### config.mk
export PLATFORM = asap7
export DESIGN_NAME = clks_mon
export DESIGN_NICKNAME = d
export VERILOG_FILES = /design/src/rtl/clks_mon.sv
export SDC_FILE = /design/constraint.sdc
export NUM_CORES = 1
export LEC_CHECK = 0
export BUFFER_PORTS_ARGS = -buffer_cell BUFx2_ASAP7_75t_R
export CELL_PAD_IN_SITES_DETAIL_PLACEMENT = 1
export CELL_PAD_IN_SITES_GLOBAL_PLACEMENT = 2
export CORE_AREA = 1 1 9 9.2
export CORNER = TC
export DETAILED_ROUTE_END_ITERATION = 6
export DIE_AREA = 0 0 10 10.2
export GPL_ROUTABILITY_DRIVEN = 0
export PLACE_DENSITY = 0.9
export SYNTH_ARGS = -nofsm -noshare
export SYNTH_HDL_FRONTEND = slang
export SYNTH_SLANG_ARGS = --single-unit
### constraint.sdc
# times in ps, capacitances in fF
create_clock -name clk -period 685 [get_ports clk]
set_input_delay 102.75 -clock clk [delete_from_list [all_inputs] [get_ports clk]]
set_output_delay 102.75 -clock clk [all_outputs]
set_load 5 [all_outputs]
### src/rtl/clks_mon.sv
// Divided-clock monitor: checks clk10/clk20/clk40 half-periods and edge alignment, reports lock.
// Latency: flags, state and locked update one enabled clk cycle after the offending sample.
// No backpressure: enb low freezes every register, so stalled cycles are not counted.
module clks_mon #(
    parameter int HALF10  = 5,
    parameter int LOCK_HP = 4
) (
    input  logic       clk,
    input  logic       rst,
    input  logic       enb,
    input  logic       clr,
    input  logic       clk10,
    input  logic       clk20,
    input  logic       clk40,
    output logic       locked,
    output logic       err10,
    output logic       err20,
    output logic       err40,
    output logic       err_ph,
    output logic [1:0] state
);

    // Run counters reach HX+1 at most; 4*HALF10+2 never lands on a power of two,
    // so run+1 also fits without wrapping.
    localparam int CW = $clog2(4*HALF10+2);
    localparam int AW = (LOCK_HP < 2) ? 1 : $clog2(LOCK_HP);

    localparam logic [CW-1:0] ONE      = CW'(1);
    localparam logic [CW-1:0] H10      = CW'(HALF10);
    localparam logic [CW-1:0] H20      = CW'(2*HALF10);
    localparam logic [CW-1:0] H40      = CW'(4*HALF10);
    localparam logic [AW-1:0] ACQ_LAST = AW'(LOCK_HP-1);

    typedef enum logic [1:0] {
        ST_IDLE = 2'd0,
        ST_ACQ  = 2'd1,
        ST_LOCK = 2'd2,
        ST_FAIL = 2'd3
    } state_t;

    state_t          st;
    logic            p10, p20, p40;
    logic [CW-1:0]   run10, run20, run40;
    logic            arm10, arm20, arm40;
    logic [AW-1:0]   acq;

    logic            e10, e20, e40;
    logic            bad10, bad20, bad40, ph_bad;
    logic            err_ev, good40;

    // Next run count: restart on an edge, otherwise count up and park at h+1.
    function automatic logic [CW-1:0] run_next(input logic e, input logic [CW-1:0] r,
                                               input logic [CW-1:0] h);
        logic [CW-1:0] n;
        if (e)
            n = '0;
        else if (r > h)
            n = r;
        else
            n = r + ONE;
        return n;
    endfunction

    // Half-period fault: wrong length on an edge, or a single stuck report when the
    // run first overshoots (the saturated value h+1 never matches again).
    function automatic logic half_bad(input logic arm, input logic e,
                                      input logic [CW-1:0] r, input logic [CW-1:0] h);
        logic b;
        if (!arm)
            b = 1'b0;
        else if (e)
            b = ((r + ONE) != h);
        else
            b = (r == h);
        return b;
    endfunction

    assign e10   = clk10 ^ p10;
    assign e20   = clk20 ^ p20;
    assign e40   = clk40 ^ p40;

    assign bad10 = half_bad(arm10, e10, run10, H10);
    assign bad20 = half_bad(arm20, e20, run20, H20);
    assign bad40 = half_bad(arm40, e40, run40, H40);

    // Each slower clock may only toggle on a rising edge of the next faster one.
    assign ph_bad = arm40 && ((e20 != (!p10 && clk10)) || (e40 != (!p20 && clk20)));

    assign err_ev = bad10 || bad20 || bad40 || ph_bad;
    assign good40 = e40 && arm40 && !err_ev;

    assign state  = st;

    // Sample history, run counters, arm flags and sticky error flags.
    always_ff @(posedge clk or negedge rst) begin
        if (!rst) begin
            p10    <= 1'b0;
            p20    <= 1'b0;
            p40    <= 1'b0;
            run10  <= '0;
            run20  <= '0;
            run40  <= '0;
            arm10  <= 1'b0;
            arm20  <= 1'b0;
            arm40  <= 1'b0;
            err10  <= 1'b0;
            err20  <= 1'b0;
            err40  <= 1'b0;
            err_ph <= 1'b0;
        end else if (enb) begin
            p10   <= clk10;
            p20   <= clk20;
            p40   <= clk40;
            run10 <= run_next(e10, run10, H10);
            run20 <= run_next(e20, run20, H20);
            run40 <= run_next(e40, run40, H40);
            if (clr) begin
                arm10  <= 1'b0;
                arm20  <= 1'b0;
                arm40  <= 1'b0;
                err10  <= 1'b0;
                err20  <= 1'b0;
                err40  <= 1'b0;
                err_ph <= 1'b0;
            end else begin
                arm10  <= arm10 | e10;
                arm20  <= arm20 | e20;
                arm40  <= arm40 | e40;
                err10  <= err10 | bad10;
                err20  <= err20 | bad20;
                err40  <= err40 | bad40;
                err_ph <= err_ph | ph_bad;
            end
        end
    end

    // Lock FSM: count clean clk40 half-periods, then watch for any fault.
    always_ff @(posedge clk or negedge rst) begin
        if (!rst) begin
            st     <= ST_IDLE;
            acq    <= '0;
            locked <= 1'b0;
        end else if (enb) begin
            if (clr) begin
                st     <= ST_IDLE;
                acq    <= '0;
                locked <= 1'b0;
            end else begin
                case (st)
                    ST_IDLE: begin
                        acq <= '0;
                        if (e40)
                            st <= ST_ACQ;
                    end
                    ST_ACQ: begin
                        if (err_ev) begin
                            acq <= '0;
                        end else if (good40) begin
                            if (acq == ACQ_LAST) begin
                                st     <= ST_LOCK;
                                locked <= 1'b1;
                                acq    <= '0;
                            end else begin
                                acq <= acq + AW'(1);
                            end
                        end
                    end
                    ST_LOCK: begin
                        if (err_ev) begin
                            st     <= ST_FAIL;
                            locked <= 1'b0;
                        end
                    end
                    default: begin
                        locked <= 1'b0;
                    end
                endcase
            end
        end
    end

endmodule

==> results.toml, run 1 <==
[status]
status = "finished, final reports clean"

[critical_path]
cp-endpoint = "state[0]$_DFFE_PN0P_"
worstPathCellList = "XNOR2x1 -> AND5x2 -> AOI22x1 -> OR2x2 -> OA31x2 -> NAND2x2 -> AO22x2"
worst_ep_required_time_ps = 719
cp_slowest_cell = "DFFASRHQNx1"
startpoint = "p20$_DFFE_PN0P_"
endpoint_kind = "flop"
crit_buf_inv = 0
reg2reg_depth = 7
crit_type = "reg2reg"
cp.depth = 7
rr_endpoint = "state[0]$_DFFE_PN0P_"
rr_startpoint = "p20$_DFFE_PN0P_"
start_kind = "flop"
cp.arrival_ps = 356
cpLargestDelayFamily = "simple AND/OR/NAND/NOR gates"
regToRegSetupSlack_ps = 363
critPathMaxFanout = 5
critPathMaxStageDelay_ps = 85

[logic_synthesis]
yosysWarnings = 1
syn-mean-instance-area_um2 = 0.1391
yosysMostFrequentCell = "DFFASRHQNx1"
ys_ff_latch = 30
synthArstFlopShare_pct = 100.0
synth_largest_area_cell = "DFFASRHQNx1"
syn_area_um2 = 27.12
synth_common_cells = "DFFASRHQNx1, INVx1, NAND2x1, AO21x1, NOR2x1"
yosysTopAreaCellShare_pct = 41.94
ys_seq_area_share_pct = 41.94
synthCells = 195
ys_types = 39
synthTopCellsByArea = "DFFASRHQNx1, NAND2x1, AO21x1"
synth_top_flop_cell = "DFFASRHQNx1"

[power_and_ir_drop]
p_leak_nw = 18.48
combPwrFrac_pct = 41.5
switching_power_uw = 71.22
pwr-share-clk_pct = 16.9
vdd_ir_drop_max_mv = 0.9771
seqPwrFrac_pct = 41.7
swShare_pct = 41.41
power_density_nw_per_um2 = 5543
intPower_uw = 100.7

[sta]
fin_crit_sh_pct = 47.06
worst_slack_ps = 362.7
min_period_ps = 322.3
tightest_slew_ps = 131.9
holdWs_ps = 59.11
maxSlewViolCount = 0
setup_tns_ps = 0
finClkSkew_ps = 3.347
rsz0062_at_grt = "false"
max_freq_mhz = 3102
hold_viol = 0
max_slew_margin_pct = 58.78
setup_viol = 0

[finish]
multi_input_area_um2 = 13.82
final_area_um2 = 31.03
seq_area_um2 = 11.37
fillers = 461
drive_above_1_share_pct = 23.73
syn2layout_area_growth_pct = 14.41
instances_no_fill = 296
fin_nets = 244
diodes = 0

[drt]
routed-via-count = 1823
drt_wl_total_um = 482
drt-wirelength-per-cell_um = 1.628
viasPerCell = 6.159
drtIter0Drc = 44
drtAntennaViolNets = 0
post-route-drc-count = 0
first_pass_iters = 3

[grt]
gr-total-overflow = 0
grt_max_degree = 31
grt_pass1_wl_um = 844
first_global_vias = 1798
track_usage_pct = 6.536

[clocking]
clkTransAtPathRegs_ps = 27
htreeDepth = 2
clock_latency_ps = 49
ctsResizeCount = 0
cts_tree = "done"
clockBufferDepth = 2
cts_hold_buffers = 0
cts-root-buf = "BUFx2"
numClockSinks = 30
numCtsBuffers = 5
post-cts-setup-buffers = 0

[die]
fp-row-count = 30
die_w_um = 10
ios = 14
initial_core_util_pct = 42.18
dieArea_um2 = 102.0
coreArea_um2 = 64.30
dieHeight_um = 10.20

[place]
dp_hpwl_um = 364
dp_slack_ps = 315.2
port_buffers = 13
post-place-cells = 290
dpl-instance-area_um2 = 30.49

[run]
cap_violations = 0

[min_path]
min-delay-path-class = "reg2reg"
per-stage QoR:
step                utilization, %  total power [mW]
floorplan                        -            0.1359
global placement             47.42            0.1439
detailed placement           47.42            0.1448
CTS                          48.25            0.1736
global route                 48.25            0.1803
finish                       48.25            0.1720
registers in the layout, indices dropped and copies added, names as in the netlist:
signal and cells:
err20 1, arm40 1, p20 1, run40 5, arm10 1, acq 2
err_ph 1, p40 1, run10 5, arm20 1, p10 1, run20 5
err40 1, state 2, locked 1, err10 1
power groups by stage:
stage / clock network (mW) / logic (mW) / registers (mW)
2_1_floorplan: 0 / 0.0700 / 0.0659
3_3_place_gp: 0 / 0.0709 / 0.0730
3_5_place_dp: 0 / 0.0716 / 0.0733
4_1_cts: 0.0298 / 0.0718 / 0.0719
5_1_grt: 0.0316 / 0.0756 / 0.0732
6_report: 0.0290 / 0.0713 / 0.0717
worst min-delay path by stage:
| stage | from | end | slack, ps | depth (start not counted) |
|---|---|---|---|---|
| after detailed placement | locked$_DFFE_PN0P_ | locked$_DFFE_PN0P_ | 60 | 1 |
| after floorplan | locked$_DFFE_PN0P_ | locked$_DFFE_PN0P_ | 58 | 1 |
| after global placement | locked$_DFFE_PN0P_ | locked$_DFFE_PN0P_ | 59 | 1 |
| after CTS | locked$_DFFE_PN0P_ | locked$_DFFE_PN0P_ | 59 | 1 |
| final | locked$_DFFE_PN0P_ | locked$_DFFE_PN0P_ | 59 | 1 |
| after global routing | arm20$_DFFE_PN0P_ | arm20$_DFFE_PN0P_ | 63 | 1 |
layout by cell type, fill, tap and decap left out, drive strengths merged:
cell type and count:
OAI21 7, XNOR2 6, OA211 3, DFFASRHQN 30, OR5 2, AND5 3, AND3 6, OAI22 1
AOI21 3, NAND2 19, OR2 5, NOR2 13, NAND3 1, AOI22 2, TIEHI 30, NOR3 1
AO21 15, OA22 2, AO32 1, BUF 19, INV 29, OA21 11, XOR2 2, AO22 2
AOI211 1, OR4 4, AND4 5, AND2 3, OR3 8, OA31 2
cells by family (layout without fill, tap and decap cells):
group / Yosys count / in the layout / synth area share (%)
AND/OR/NAND/NOR: 70 / 70 / 25.16
AO/OA/AOI/OAI: 50 / 50 / 20.97
other: 1 / 30 / 0.1613
XOR/XNOR: 8 / 8 / 4.839
buffers and inverters: 36 / 48 / 6.935
flip-flops: 30 / 30 / 41.94
routing by layer:
metal	track usage (%)	share of wire, %	vias to the layer above	wire [µm]
M1	-	-	711	-
M2	14.25	41	1029	197
M3	13.70	51	68	248
M4	1.683	4.8	15	23
M5	2.057	2.5	0	12
M6	0	0	0	0
M7	0	0	-	0
final cells by class:
type                    instances  share of cell area (%)
flip-flops and latches         30                   36.65
clock buffers                   6                   1.739
repair buffers                 13                   3.055
inverters                      29                   4.135
multi-input cells             128                   44.55
tie cells                      30                   4.229
well taps                      60                   5.639
(Power assumes the default switching activity.)
==> run 2: changes to the inputs <==
--- a/config.mk
+++ b/config.mk
@@ -8,12 +8,12 @@
 export BUFFER_PORTS_ARGS = -buffer_cell BUFx2_ASAP7_75t_R
 export CELL_PAD_IN_SITES_DETAIL_PLACEMENT = 1
 export CELL_PAD_IN_SITES_GLOBAL_PLACEMENT = 2
-export CORE_AREA = 1 1 9 9.2
+export CORE_AREA = 1 1 9.7 9.9
 export CORNER = TC
 export DETAILED_ROUTE_END_ITERATION = 6
-export DIE_AREA = 0 0 10 10.2
+export DIE_AREA = 0 0 10.7 10.9
 export GPL_ROUTABILITY_DRIVEN = 0
-export PLACE_DENSITY = 0.9
+export PLACE_DENSITY = 0.82
 export SYNTH_ARGS = -nofsm -noshare
 export SYNTH_HDL_FRONTEND = slang
 export SYNTH_SLANG_ARGS = --single-unit
==> constraint.sdc (replaced) <==
# times in ps, capacitances in fF
create_clock -name clk -period 280 [get_ports clk]
set_input_delay 42 -clock clk [delete_from_list [all_inputs] [get_ports clk]]
set_output_delay 42 -clock clk [all_outputs]
set_load 5 [all_outputs]
==> run 2 against run 1 <==
Compared with the run above:
- the run now ends with setup timing unresolved
- largest power group is now combinational logic
- combinational power rose to 3.3 times the previous value
- utilization fell by 1.5 points
- sequential power rose by 120%
- clock power rose to 3.2 times the previous value
- sequential share of layout area fell by 4.1 points
- non-clock buffer count rose by 36
- via count rose by 8.9%
- global-route usage fell by 0.45 points
- flip-flop and latch count did not move
- die area rose by 14%
- hold slack got worse by 49 ps
- clock skew rose by 0.92 ps
==> results.toml, run 2 (same netlist as run 1, synthesis figures left out) <==
[status]
status = "complete, but fails checks"
violations = "setup timing"

[clocking]
cts_tree = "done"
numCtsBuffers = 5
htreeDepth = 2
clkTransAtPathRegs_ps = 31
cts-root-buf = "BUFx2"
numClockSinks = 30
clockBufferDepth = 2
clock_latency_ps = 50
cts_hold_buffers = 0

[critical_path]
rr_endpoint = "acq[1]$_DFFE_PN0P_"
rr_startpoint = "p40$_DFFE_PN0P_"
worst_ep_required_time_ps = 314
start_kind = "flop"
reg2reg_depth = 6
critPathMaxFanout = 3
cp.arrival_ps = 322
regToRegSetupSlack_ps = -7
crit_type = "reg2reg"
endpoint_kind = "flop"

[sta]
holdWs_ps = 10.39
finClkSkew_ps = 4.262
min_period_ps = 287.4
rsz0062_at_grt = "true"
max_freq_mhz = 3479
fin_crit_sh_pct = 102.7
worst_slack_ps = -7.421
max_slew_margin_pct = 56.76
maxSlewViolCount = 0
tightest_slew_ps = 138.4
hold_viol = 0
setup_viol = 2

[drt]
drtAntennaViolNets = 0
viasPerCell = 5.876
m4_length_um = 32
drt-wirelength-per-cell_um = 1.577
drtIter0Drc = 61
routed-via-count = 1986
first_pass_iters = 4
post-route-drc-count = 0
wl_m3_um = 263
routedLengthm2_um = 226
drt_wl_total_um = 533

[place]
port_buffers = 13
dp_slack_ps = -6.083
dp_hpwl_um = 402.2
dpl-instance-area_um2 = 32.99
post-place-cells = 320

[die]
dieHeight_um = 10.90
coreArea_um2 = 74.65
ios = 14
die_w_um = 10.70
dieArea_um2 = 116.6
fp-row-count = 32
initial_core_util_pct = 36.33

[grt]
use_m3_pct = 12.02
grt_pass1_wl_um = 918
first_global_vias = 1970
grt_max_degree = 31
gr-total-overflow = 0
busiest_layer = "M2"
track_usage_pct = 6.086
use_m4_pct = 1.843
grtUsagem2_pct = 14.21

[finish]
final_common_cell = "BUFx3"
drive_above_1_share_pct = 35.04
instances_no_fill = 338
diodes = 0
final_area_um2 = 34.92
reg_top3 = "run10 x5, run20 x5, run40 x5"
final_cell_mix = "BUFx3, DFFASRHQNx1, TIEHIx1"
fillers = 520
fin_nets = 280
syn2layout_area_growth_pct = 28.76

[power_and_ir_drop]
vdd_ir_drop_max_mv = 2.863
combPwrFrac_pct = 47.7
switching_power_uw = 187.8
swShare_pct = 38.61
pwr-share-clk_pct = 19.2
fin_total_pwr_uw = 486.3
seqPwrFrac_pct = 33.0
intPower_uw = 298.5
power_density_nw_per_um2 = 13930
p_leak_nw = 23.62

[min_path]
min-delay-path-class = "in2async"

[run]
cap_violations = 0
## run 2: cell count changes in the layout (fill, tap and decap cells not counted), sizes merged
cell and delta:
BUF +38
## run 2: layout make-up
class                   instances  area, µm²  share of cell area (%)
inverters                      29      1.283                   3.674
tie cells                      30      1.312                   3.758
flip-flops and latches         30      11.37                   32.57
repair buffers                 49      4.155                   11.90
well taps                      64      1.866                   5.344
clock buffers                   8     0.8165                   2.338
multi-input cells             128      14.11                   40.42
## run 2: power by group through the flow
stage | Combinational [mW] | Clock [mW] | Sequential, mW
global route | 0.244 | 0.0990 | 0.163
CTS | 0.232 | 0.0948 | 0.161
floorplan | 0.172 | 0 | 0.161
global placement | 0.222 | 0 | 0.164
detailed placement | 0.223 | 0 | 0.164
finish | 0.232 | 0.0935 | 0.161
## run 2: worst max-delay path by stage
| stage | slack [ps] | from | to |
|---|---|---|---|
| global route | -18 | p40$_DFFE_PN0P_ | acq[1]$_DFFE_PN0P_ |
| CTS | -9 | p40$_DFFE_PN0P_ | acq[1]$_DFFE_PN0P_ |
| floorplan | -10 | p40$_DFFE_PN0P_ | acq[1]$_DFFE_PN0P_ |
| detailed placement | -6 | p40$_DFFE_PN0P_ | acq[1]$_DFFE_PN0P_ |
| finish | -7 | p40$_DFFE_PN0P_ | acq[1]$_DFFE_PN0P_ |
| global placement | -4 | p40$_DFFE_PN0P_ | acq[1]$_DFFE_PN0P_ |
## run 2: timing repair
item                                    in CTS  in global routing
pin swaps                                    9                  5
resized for setup                            2                  0
setup buffers                                9                  1
endpoints found under the hold margin        0                  0
endpoints found under the setup margin       5                  8
## run 2: worst max-delay path, stage by stage, from the launching register on
cell and delay (ps):
DFFASRHQNx1 77, XOR2x2 44, AND4x1 38, NOR3x1 23, OR4x1 45, OR3x1 33
NAND2x1 11
## run 2: metrics by stage
step | util, % | setup TNS, ps
5_1_grt | 46.78 | -68.73
3_3_place_gp | 44.20 | -7.354
3_5_place_dp | 44.20 | -14.12
2_1_floorplan | - | -29.59
6_report | 46.78 | -8.196
4_1_cts | 46.66 | -12.11
## run 2: routing by layer
| layer | part of all wire, % | vias up |
|---|---|---|
| M1 | - | 784 |
| M2 | 42 | 1128 |
| M3 | 49 | 61 |
| M4 | 6.0 | 13 |
| M5 | 2.1 | 0 |
| M6 | 0 | 0 |
| M7 | 0 | - |
